[src/rtl/uart_tx_feeder.sv]
// Byte FIFO plus send sequencer feeding a uart: presents one byte at a time on
// uart_start/uart_tx_in and holds it until the uart reports tx_done.
module uart_tx_feeder #(
    parameter int DEPTH    = 16,
    parameter int IDLE_GAP = 2
) (
    input  logic                       clk,
    input  logic                       rst,
    input  logic                       wr_en,
    input  logic [7:0]                 wr_data,
    output logic                       full,
    output logic                       empty,
    output logic [$clog2(DEPTH):0]     count,
    output logic                       overflow,
    output logic                       busy,
    output logic                       uart_start,
    output logic [7:0]                 uart_tx_in,
    input  logic                       uart_tx_done
);
    localparam int AW = $clog2(DEPTH);
    localparam int CW = AW + 1;
    localparam int GW = (IDLE_GAP > 1) ? $clog2(IDLE_GAP) : 1;

    typedef enum logic [1:0] {IDLE, SEND, GAP} state_t;

    logic [7:0]    mem [DEPTH];
    logic [AW-1:0] wr_ptr_reg, rd_ptr_reg;
    logic [CW-1:0] count_reg, count_next;
    logic          full_reg, empty_reg, overflow_reg, done_d_reg;
    state_t        state_reg, state_next;
    logic [GW-1:0] gap_cnt_reg, gap_cnt_next;
    logic          start_reg, start_next;
    logic [7:0]    tx_reg, tx_next;

    logic push, pop, done_rise;

    assign push      = wr_en & ~full_reg;
    assign pop       = (state_reg == IDLE) & ~empty_reg;
    assign done_rise = uart_tx_done & ~done_d_reg;

    always_comb begin
        count_next = count_reg;
        case ({push, pop})
            2'b10:   count_next = count_reg + 1'b1;
            2'b01:   count_next = count_reg - 1'b1;
            default: count_next = count_reg;
        endcase
    end

    // Storage has no reset so it can map onto block RAM
    always_ff @(posedge clk) begin
        if (push) begin
            mem[wr_ptr_reg] <= wr_data;
        end
    end

    always_ff @(posedge clk or posedge rst) begin
        if (rst) begin
            wr_ptr_reg   <= '0;
            rd_ptr_reg   <= '0;
            count_reg    <= '0;
            full_reg     <= 1'b0;
            empty_reg    <= 1'b1;
            overflow_reg <= 1'b0;
            done_d_reg   <= 1'b0;
        end else begin
            if (push) wr_ptr_reg <= wr_ptr_reg + 1'b1;
            if (pop)  rd_ptr_reg <= rd_ptr_reg + 1'b1;
            count_reg  <= count_next;
            full_reg   <= (count_next == CW'(DEPTH));
            empty_reg  <= (count_next == '0);
            done_d_reg <= uart_tx_done;
            if (wr_en && full_reg) overflow_reg <= 1'b1;
        end
    end

    // The IDLE cycle before a pop counts as the last gap cycle, so GAP itself
    // lasts IDLE_GAP-1 cycles and uart_start is low for exactly IDLE_GAP cycles.
    always_comb begin
        state_next   = state_reg;
        gap_cnt_next = gap_cnt_reg;
        start_next   = start_reg;
        tx_next      = tx_reg;
        case (state_reg)
            IDLE: begin
                if (!empty_reg) begin
                    tx_next    = mem[rd_ptr_reg];
                    start_next = 1'b1;
                    state_next = SEND;
                end
            end
            SEND: begin
                if (done_rise) begin
                    start_next = 1'b0;
                    if (IDLE_GAP == 1) begin
                        state_next = IDLE;
                    end else begin
                        gap_cnt_next = GW'(IDLE_GAP - 1);
                        state_next   = GAP;
                    end
                end
            end
            GAP: begin
                if (gap_cnt_reg <= GW'(1)) begin
                    state_next = IDLE;
                end else begin
                    gap_cnt_next = gap_cnt_reg - 1'b1;
                end
            end
            default: state_next = IDLE;
        endcase
    end

    always_ff @(posedge clk or posedge rst) begin
        if (rst) begin
            state_reg   <= IDLE;
            gap_cnt_reg <= '0;
            start_reg   <= 1'b0;
            tx_reg      <= 8'h00;
        end else begin
            state_reg   <= state_next;
            gap_cnt_reg <= gap_cnt_next;
            start_reg   <= start_next;
            tx_reg      <= tx_next;
        end
    end

    assign full       = full_reg;
    assign empty      = empty_reg;
    assign count      = count_reg;
    assign overflow   = overflow_reg;
    assign busy       = (state_reg != IDLE);
    assign uart_start = start_reg;
    assign uart_tx_in = tx_reg;
endmodule

[config.mk]
export PLATFORM = asap7
export DESIGN_NAME = uart_tx_feeder
export DESIGN_NICKNAME = d
export VERILOG_FILES = /design/src/rtl/uart_tx_feeder.sv
export SDC_FILE = /design/constraint.sdc
export NUM_CORES = 1
export LEC_CHECK = 0
export ABC_CLOCK_PERIOD_IN_PS = 220
export BUFFER_PORTS_ARGS = -buffer_cell BUFx4_ASAP7_75t_R
export CORE_MARGIN = 1.2
export CORE_UTILIZATION = 57
export CORNER = BC
export CTS_BUF_LIST = BUFx8_ASAP7_75t_R
export CTS_CLUSTER_DIAMETER = 8
export DETAILED_ROUTE_END_ITERATION = 12
export HOLD_SLACK_MARGIN = 2.0
export PLACE_DENSITY_LB_ADDON = 0.1
export SETUP_SLACK_MARGIN = 20.0
export SYNTH_ARGS = -nofsm -noshare
export SYNTH_HDL_FRONTEND = slang
export SYNTH_SLANG_ARGS = --single-unit
[constraint.sdc]
# times in ps, capacitances in fF
create_clock -name clk -period 220 [get_ports clk]
set_clock_uncertainty 10 [all_clocks]
set_input_delay 33 -clock clk [delete_from_list [all_inputs] [get_ports clk]]
set_output_delay 33 -clock clk [all_outputs]
set_load 3 [all_outputs]
==> results of run 1 <==
power by group through the flow:
stage | Clock (W) | Combinational (W) | Sequential [W]
finish | 0.000848 | 0.00309 | 0.00246
global route | 0.000886 | 0.00320 | 0.00249
CTS | 0.000853 | 0.00300 | 0.00243
detailed placement | 0 | 0.00272 | 0.00245
global placement | 0 | 0.00270 | 0.00245
floorplan | 0 | 0.00241 | 0.00241
path summary, 6_finish.rpt:
check | start | endpoint | slack, ps | cells past startpoint
setup reg to reg | state_reg[1] | full | -8 | 8
hold reg to reg | uart_start | uart_start | 29 | 1
setup / recovery | state_reg[1] | full | -8 | 8
max in group asynchronous | rst | empty | 127 | 5
hold / removal | wr_data[0] | mem[11][0] | 4 | 2
min in group asynchronous | rst | uart_tx_in[5] | 15 | 4
cells in the final DEF (no fill, tap or decap), types with 5 or more instances in the layout:
cell type	synthesis	routed
TIEHIx1	1	28
AO221x1	11	11
DFFASRHQNx1	28	28
NAND3x1	6	6
BUFx8	0	17
DFFHQNx1	128	128
BUFx12f	1	7
BUFx4	0	29
BUFx3	18	41
NAND2x1	72	49
INVx1	26	25
NOR2x1	70	70
OA21x2	66	66
AO222x2	5	5
BUFx2	29	6
INVx5	0	5
AND3x1	10	8
AO21x1	139	139
AND2x2	70	57
OR3x1	12	12
BUFx6f	13	13
XNOR2x2	11	11
AND2x4	2	16
NAND2x2	1	24
AO22x1	11	11
cells in the mapped netlist, types with 2 or more instances:
cell           n  share of area (%)
DFFASRHQNx1   28                 10
OR3x1         12                1.0
INVx1         26                1.1
AND3x1        10               0.83
OA21x2        66                6.4
OAI22x1        3               0.42
AO21x1       139                 12
INVx3          2               0.14
NAND3x1        6               0.91
XNOR2x2       11                1.7
AND2x4         2               0.28
NOR2x1        70                5.8
DFFHQNx1     128                 35
BUFx3         18                1.5
BUFx2         29                2.0
BUFx6f        13                1.8
AND2x2        70                5.8
AO32x1         2               0.22
AO222x2        5               0.83
AND3x2         3               0.29
AO221x1       11                1.5
OAI21x1        3               0.33
NAND2x1       72                6.0
OR5x1          3               0.33
AND4x1         4               0.39
AO22x1        11                1.4
AND5x2         2               0.55
area by class of cell:
type,instances,area [um2]
clock buffer,17,2.97
clock inverter,15,2.04
fill,886,56.5
inverter,29,1.40
multi-input combinational,513,52.5
sequential,156,47.9
tap,98,2.86
tie,28,1.22
timing repair buffer,99,11.2
what timing repair did:
| item | in CTS | in global routing |
|---|---|---|
| hold buffers | 3 | 2 |
| setup endpoints to repair | 43 | 68 |
| gates resized for setup | 40 | 35 |
| pin swaps | 21 | 15 |
| setup buffers | 16 | 2 |
| endpoints found under the hold margin | 10 | 4 |
| cloned | 6 | 4 |
cells by family (layout without fill, tap and decap cells):
logic type / after synthesis / count (layout) / share of synthesized area [%]
AND/OR/NAND/NOR: 256 / 257 / 22.4
AO/OA/AOI/OAI: 243 / 243 / 23.0
flip-flops: 156 / 156 / 45.5
buffers and inverters: 91 / 160 / 6.94
XOR/XNOR: 12 / 12 / 1.84
adder cells (fa/ha/maj): 1 / 1 / 0.194
other: 1 / 28 / 0.0415
layer usage:
metal,vias up,wire (um),part of all wire [%]
M7,-,0,0
M6,0,0,0
M5,0,33,1.5
M4,36,229,10
M3,414,1100,50
M2,3941,853,38
M1,2692,-,-
worst reg2reg max path, stage by stage, from the launching register on:
cell and delay, ps:
DFFASRHQNx1 44, AND3x2 24, AND2x4 16, FAx1 20
XNOR2x2 27, AND3x1 18, AO21x1 12, AO32x1 21
AND3x2 21
per-stage QoR:
stage,util [%],total power (W)
after floorplan,-,0.00482
after global placement,61.8,0.00514
after detailed placement,61.8,0.00517
after CTS,66.9,0.00628
after global routing,68.4,0.00657
final,68.4,0.00639
==> results.yml, run 1 <==
status:
  outcome: "finished with violations"
  violations: "negative setup slack"
timing:
  hold_ws_ps: 4.06
  rsz0062_at_grt: "yes"
  slew_headroom_pct: 77.4
  finalSetupViolCount: 2
  worst_pin_slew_ps: 72.3
  maxSlewViolCount: 0
  clock.fmax_ghz: 4.38
  setup_slack_ps: -8.15
  hold_violations: 0
  setup_tns_ps: -14.1
  post-route-min-period_ps: 228
  fin_crit_sh_pct: 104
power:
  p_sw_w: 0.00216
  power_leakage_nw: 76.3
  pwr-share-clk_pct: 13.3
  comb_power_share_pct: 48.3
  p_per_area_mw_per_mm2: 52400
  p_sw_share_pct: 33.8
  intPower_w: 0.00423
  seq_power_share_pct: 38.4
  peakVddDrop_mv: 12.3
placement:
  numPlacedInstances: 890
  io_buffers: 29
  gp_congestion: 0.600
  dp_hpwl_mm: 1.35
  placed_area_um2: 110
  place_ws_ps: -9.16
clock_tree:
  cts_root_buffer: "BUFx8"
  cts.sinks: 156
  clk_latency_ps: 50
  cts_buffer_depth: 2
  htreeDepth: 4
  cts_buffers: 17
  clk_pin_slew_ps: 14
  cts_tree: "done"
worst_setup_path:
  path_common_cell: "AND3x2"
  cp_num_buf_inv: 0
  crit_fanout: 3
  setup.worst_path.start_class: "register"
  slowest_delay_ps: 44
  crit_path_top_delay_cell: "DFFASRHQNx1"
  crit_path_cell_trace: "AND3x2 -> AND2x4 -> FAx1 -> XNOR2x2 -> AND3x1 -> AO21x1 -> AO32x1 -> AND3x2"
  cp.arrival_ps: 252
  end_kind: "register"
  cp_top_family: "simple AND/OR/NAND/NOR gates"
  path_class: "register to register"
  crit_required_ps: 244
die:
  dieArea_um2: 256
  start_util_pct: 59.0
  dieWidth_um: 16.0
  ios: 30
  core_um2: 179
  rows: 49
  die_h_um: 16.0
global_routing:
  grt_util_all_layers_pct: 10.3
  grt-busiest-layer: "M2"
  grtUsagem4_pct: 1.99
  grt_pass1_vias: 6403
  grt_pass1_wl_mm: 3.39
  grt_max_degree: 28
  m2_usage_pct: 24.8
  grt_util_m3_pct: 20.9
  gr-total-overflow: 0
drt:
  route.final.wire_length_mm: 2.22
  dr.pass1.iters: 4
  wl_per_cell_um: 2.32
  via_per_inst: 7.42
  route.detailed.drc: 0
  vias: 7083
  ant_nets: 0
  drt_iter0_markers: 190
logic_synthesis:
  synth_area_um2: 105
  yosys_warnings: 1
  ys_seq_area_share_pct: 45.5
  synth.avg_cell_area_um2: 0.139
  yosys_register_bits: 156
  syn_inst: 760
  synth.distinct_cells: 38
  synth_flop_cell: "DFFHQNx1"
  synthArstFlopShare_pct: 17.9
layout:
  area_delta_synth_final_pct: 15.9
  largest_reg_flops: 128
  diodes: 0
  drive_gt1_share_pct: 37.8
  fin_nets: 857
  fin_cells: 955
  stdcell_area_um2: 122
min_path:
  worstHoldPathType: "input port to register"
job:
  cap_violations: 0
Power figures use the tool's default switching activity.
==> inputs of run 2 (changes only) <==
Settings changed: CAP_MARGIN set to 20, CORE_UTILIZATION 57 to 33, SETUP_SLACK_MARGIN 20.0 to unset.
==> run 2 against run 1 <==
Critical endpoint unchanged; register-to-register slack gained 2 ps; fmax rose by 0.90%; routed wire length up 7.8%; clock power decreased by 2%; final cell count rose by 1.9%; the run still ends with negative setup slack unresolved; flip-flop and latch count unchanged; combinational power decreased by 8.1%.
==> results.yml, run 2 (synthesis results as in run 1) <==
placement:
  gp_congestion: 0.533
  dp_hpwl_mm: 1.55
  io_buffers: 29
job:
  cap_violations: 0
layout:
  fill_cells: 1497
  diodes: 0
  layout_commonest_cell: "AO21x1"
  largest_reg_flops: 128
  fin_nets: 843
  layout_common_cells: "AO21x1 (139), DFFHQNx1 (128), NAND2x1 (72)"
  area_delta_synth_final_pct: 11.6
  drive_gt1_share_pct: 33.7
status:
  violations: "negative setup slack"
  outcome: "finished with violations"
clock_tree:
  clk_latency_ps: 51
  cts_tree: "done"
  cts_buffers: 17
  cts_buffer_depth: 2
  clk_pin_slew_ps: 13
  cts_root_buffer: "BUFx8"
  htreeDepth: 4
  cts.sinks: 156
drt:
  drt_iter0_markers: 111
  wl_per_cell_um: 2.46
  route.detailed.drc: 0
  route.m4.wl_um: 107
  dr.pass1.iters: 3
  vias: 6917
  ant_nets: 0
  wirelength_m2_mm: 1.11
  via_per_inst: 7.11
  route.final.wire_length_mm: 2.39
  wl_m3_mm: 1.13
timing:
  slew_headroom_pct: 72.8
  hold_violations: 0
  rsz0062_at_grt: "yes"
  clock.fmax_ghz: 4.42
  fin_crit_sh_pct: 103
  hold_ws_ps: 4.30
  setup_tns_ps: -6.54
  setup_slack_ps: -6.11
  worst_pin_slew_ps: 87.1
  post-route-min-period_ps: 226
  finalSetupViolCount: 2
  maxSlewViolCount: 0
power:
  peakVddDrop_mv: 8.76
  p_per_area_mw_per_mm2: 51900
  power_leakage_nw: 70.4
global_routing:
  grt_pass1_wl_mm: 3.52
  grt_pass1_vias: 6121
  grt_util_all_layers_pct: 7.04
  grt_max_degree: 35
  gr-total-overflow: 0
die:
  start_util_pct: 33.7
  ios: 30
  dieWidth_um: 20.3
  core_um2: 313
  die_h_um: 20.3
  rows: 65
  dieArea_um2: 411
worst_setup_path:
  cp.arrival_ps: 253
  crit_fanout: 3
  crit_required_ps: 247
  end_kind: "register"
  cp_num_buf_inv: 2
  path_class: "register to register"
  slowest_delay_ps: 43
  path_common_cell: "AND3x2"
  crit_path_top_delay_cell: "DFFASRHQNx1"
  crit_path_cell_trace: "AND3x2 -> AND2x4 -> FAx1 -> BUFx3 -> AND3x1 -> AO32x1 -> XNOR2x1 -> INVx3 -> AND3x2"
  setup.worst_path.start_class: "register"
  cp_top_family: "simple AND/OR/NAND/NOR gates"
min_path:
  worstHoldPathType: "input port to register"
run 2: cell types whose count changed in the layout (fill, tap and decap cells not counted), moves of 7 or more:
cell	change
AND2x2	+13
AND2x4	-14
BUFx12f	-7
BUFx3	-12
NAND2x1	+23
NAND2x2	-23
run 2: where the power goes:
group          switching [W]  internal [W]
registers           0.000378       0.00204
logic                0.00123       0.00161
clock network       0.000417      0.000416
total                0.00202       0.00407
run 2: metrics by stage:
| step | cell area (um2) | total power, W | std cells | worst slack [ps] | utilization (%) |
|---|---|---|---|---|---|
| after floorplan | 106 | 0.00482 | 787 | -23.7 | - |
| after global placement | 112 | 0.00521 | 925 | -3.15 | 35.7 |
| after detailed placement | 112 | 0.00522 | 925 | -3.21 | 35.7 |
| after CTS | 116 | 0.00605 | 965 | -6.20 | 37.2 |
| after global routing | 118 | 0.00631 | 973 | -10.9 | 37.6 |
| final | 118 | 0.00609 | 973 | -6.11 | 37.6 |
run 2: worst paths after layout:
kind / from / endpoint / slack [ps] / cells past startpoint
max: empty / full / -6 / 9
min: wr_data[6] / mem[14][6] / 4 / 2
max reg2reg: empty / full / -6 / 9
min reg2reg: uart_start / uart_start / 28 / 1
max in group asynchronous: rst / uart_tx_in[6] / 135 / 4
min in group asynchronous: rst / overflow / 8 / 3
run 2: what timing repair did:
action                                 in CTS  in global routing
setup endpoints to repair                   2                  6
gates resized for setup                     0                  8
endpoints found under the hold margin      24                  1
pin swaps                                   1                  4
setup buffers                               0                  3
hold buffers                                8                  1
cloned                                      0                  4
run 2: cell type report:
type | count | area (um2) | share of cell area (%)
Clock buffer | 19 | 3.32 | 2.83
Inverter | 29 | 1.36 | 1.15
Clock inverter | 13 | 0.933 | 0.794
Timing Repair Buffer | 86 | 8.92 | 7.59
Multi-Input combinational cell | 512 | 50.0 | 42.6
Sequential cell | 156 | 47.9 | 40.8
Tie cell | 28 | 1.22 | 1.04
Tap cell | 130 | 3.79 | 3.23
run 2: worst register-to-register path, delay by kind of cell, from the launching register on:
kind | cells | stage delay, ps
simple gates | 4 | 72
flops | 1 | 43
buf+inv | 2 | 27
compound gates | 1 | 24
xor+xnor | 1 | 20
fa+ha+maj | 1 | 17
run 2: per-layer routing:
| metal | global-route usage, % | up-vias | share of wire [%] |
|---|---|---|---|
| M2 | 17.5 | 3974 | 47 |
| M7 | 0 | - | 0 |
| M4 | 1.63 | 29 | 4.5 |
| M3 | 13.5 | 251 | 47 |
| M6 | 0 | 0 | 0 |
| M5 | 1.65 | 0 | 1.5 |
| M1 | - | 2663 | - |
==> inputs of run 3 (changes only) <==
Settings changed: CELL_PAD_IN_SITES_DETAIL_PLACEMENT set to 0, CELL_PAD_IN_SITES_GLOBAL_PLACEMENT set to 1.
==> run 3 against run 2 <==
The run still ends with negative setup slack unresolved; global-route usage barely moved; via count hardly changed; first-iteration DRC count increased by 12%; final cell count up 0.51%; flip-flop and latch count unchanged; setup slack worse by 4.6 ps; total power is 1.0% higher; sequential power is essentially flat; core utilization up 0.43 points; critical path type unchanged; critical endpoint unchanged; largest power group unchanged.
==> results.yml, run 3 (synthesis results as in run 1) <==
clock_tree:
  htreeDepth: 4
  cts_buffer_depth: 2
  cts_root_buffer: "BUFx8"
  cts_tree: "done"
  cts.sinks: 156
  clk_pin_slew_ps: 13
  cts_buffers: 17
  clk_latency_ps: 51
layout:
  stdcell_area_um2: 119
  diodes: 0
  fin_util_pct: 38.0
  largest_reg_flops: 128
  fin_nets: 848
  layout_commonest_cell: "AO21x1"
  area_delta_synth_final_pct: 12.9
  fin_cells: 978
  drive_gt1_share_pct: 34.2
  layout_common_cells: "AO21x1 (139), DFFHQNx1 (128), NAND2x1 (72)"
die:
  start_util_pct: 33.7
  die_h_um: 20.3
  ios: 30
  dieArea_um2: 411
  core_um2: 313
  dieWidth_um: 20.3
  rows: 65
worst_setup_path:
  setup.worst_path.start_class: "register"
  r2r_start: "state_reg[0]"
  path_class: "register to register"
  crit_start: "state_reg[0]"
  reg2reg_slack_ps: -11
  crit_fanout: 4
  crit_required_ps: 245
  cp.arrival_ps: 256
  end_kind: "register"
power:
  peakVddDrop_mv: 8.53
  p_per_area_mw_per_mm2: 51800
  total_power_w: 0.00616
  power_leakage_nw: 71.4
min_path:
  worstHoldPathType: "input port to asynchronous set/reset pin"
global_routing:
  grt_util_all_layers_pct: 7.05
  gr-total-overflow: 0
  grt_max_degree: 43
  grt_pass1_wl_mm: 3.57
  grt_pass1_vias: 6290
drt:
  vias: 6918
  ant_nets: 0
  dr.pass1.iters: 3
  wirelength_m2_mm: 1.09
  route.detailed.drc: 0
  wl_m3_mm: 1.16
  route.m4.wl_um: 117
  route.final.wire_length_mm: 2.40
  drt_iter0_markers: 124
  wl_per_cell_um: 2.46
  via_per_inst: 7.07
placement:
  gp_congestion: 0.532
  io_buffers: 29
  numPlacedInstances: 927
  placed_area_um2: 112
  dp_hpwl_mm: 1.54
timing:
  setup_slack_ps: -10.7
  slew_headroom_pct: 77.7
  maxSlewViolCount: 0
  worst_pin_slew_ps: 71.4
  rsz0062_at_grt: "yes"
  finalSetupViolCount: 3
  post-route-min-period_ps: 231
  clock.fmax_ghz: 4.34
  fin_crit_sh_pct: 105
  hold_violations: 0
status:
  outcome: "finished with violations"
  violations: "negative setup slack"
job:
  cap_violations: 0
## run 3: final cells by class
class / instances / area (um2)
clock buffer: 18 / 3.15
clock inverter: 14 / 1.59
fill: 1476 / 194
inverter: 29 / 1.36
multi-input combinational: 512 / 50.3
sequential: 156 / 47.9
tap: 130 / 3.79
tie: 28 / 1.22
timing repair buffer: 91 / 9.49
## run 3: power by group
group,internal (W),switching (W)
Combinational,0.00164,0.00125
Clock,0.000406,0.000443
Sequential,0.00204,0.000378
Total,0.00408,0.00207
## run 3: per-layer routing
metal | global-route usage [%] | part of all wire, %
M7 | 0 | 0
M6 | 0 | 0
M5 | 1.37 | 1.6
M4 | 1.82 | 4.9
M3 | 13.9 | 48
M2 | 17.1 | 45
## run 3: timing repair
action,in CTS,in global routing
setup endpoints to repair,2,5
gates resized for setup,0,19
cloned,0,5
pin swaps,3,9
endpoints found under the hold margin,53,0
setup buffers,1,1
hold buffers,12,0
## run 3: critical path, cell delays in order (launching register included)
cell and delay, ps:
DFFASRHQNx1 43, AND3x2 19, AND2x4 15, FAx1 28
XNOR2x2 29, AND3x1 18, AO21x1 12, AO32x1 21
AND3x2 21
## run 3: metrics by stage
step | TNS (ps) | worst slack, ps | hold slack, ps
floorplan | -45.1 | -23.7 | 13.0
global placement | -14.3 | -8.09 | 28.4
detailed placement | -16.5 | -9.16 | 29.2
CTS | -17.7 | -9.71 | 2.44
global route | -38.6 | -14.7 | 4.43
finish | -22.1 | -10.7 | 5.16
## run 3: path summary, 6_finish.rpt
| kind | end | depth (start not counted) |
|---|---|---|
| max reg2reg | full | 8 |
| min reg2reg | uart_start | 1 |
| min in group clk | mem[13][4] | 2 |
| max in group asynchronous | uart_tx_in[7] | 4 |
| min | count[2] | 3 |
| max | full | 8 |
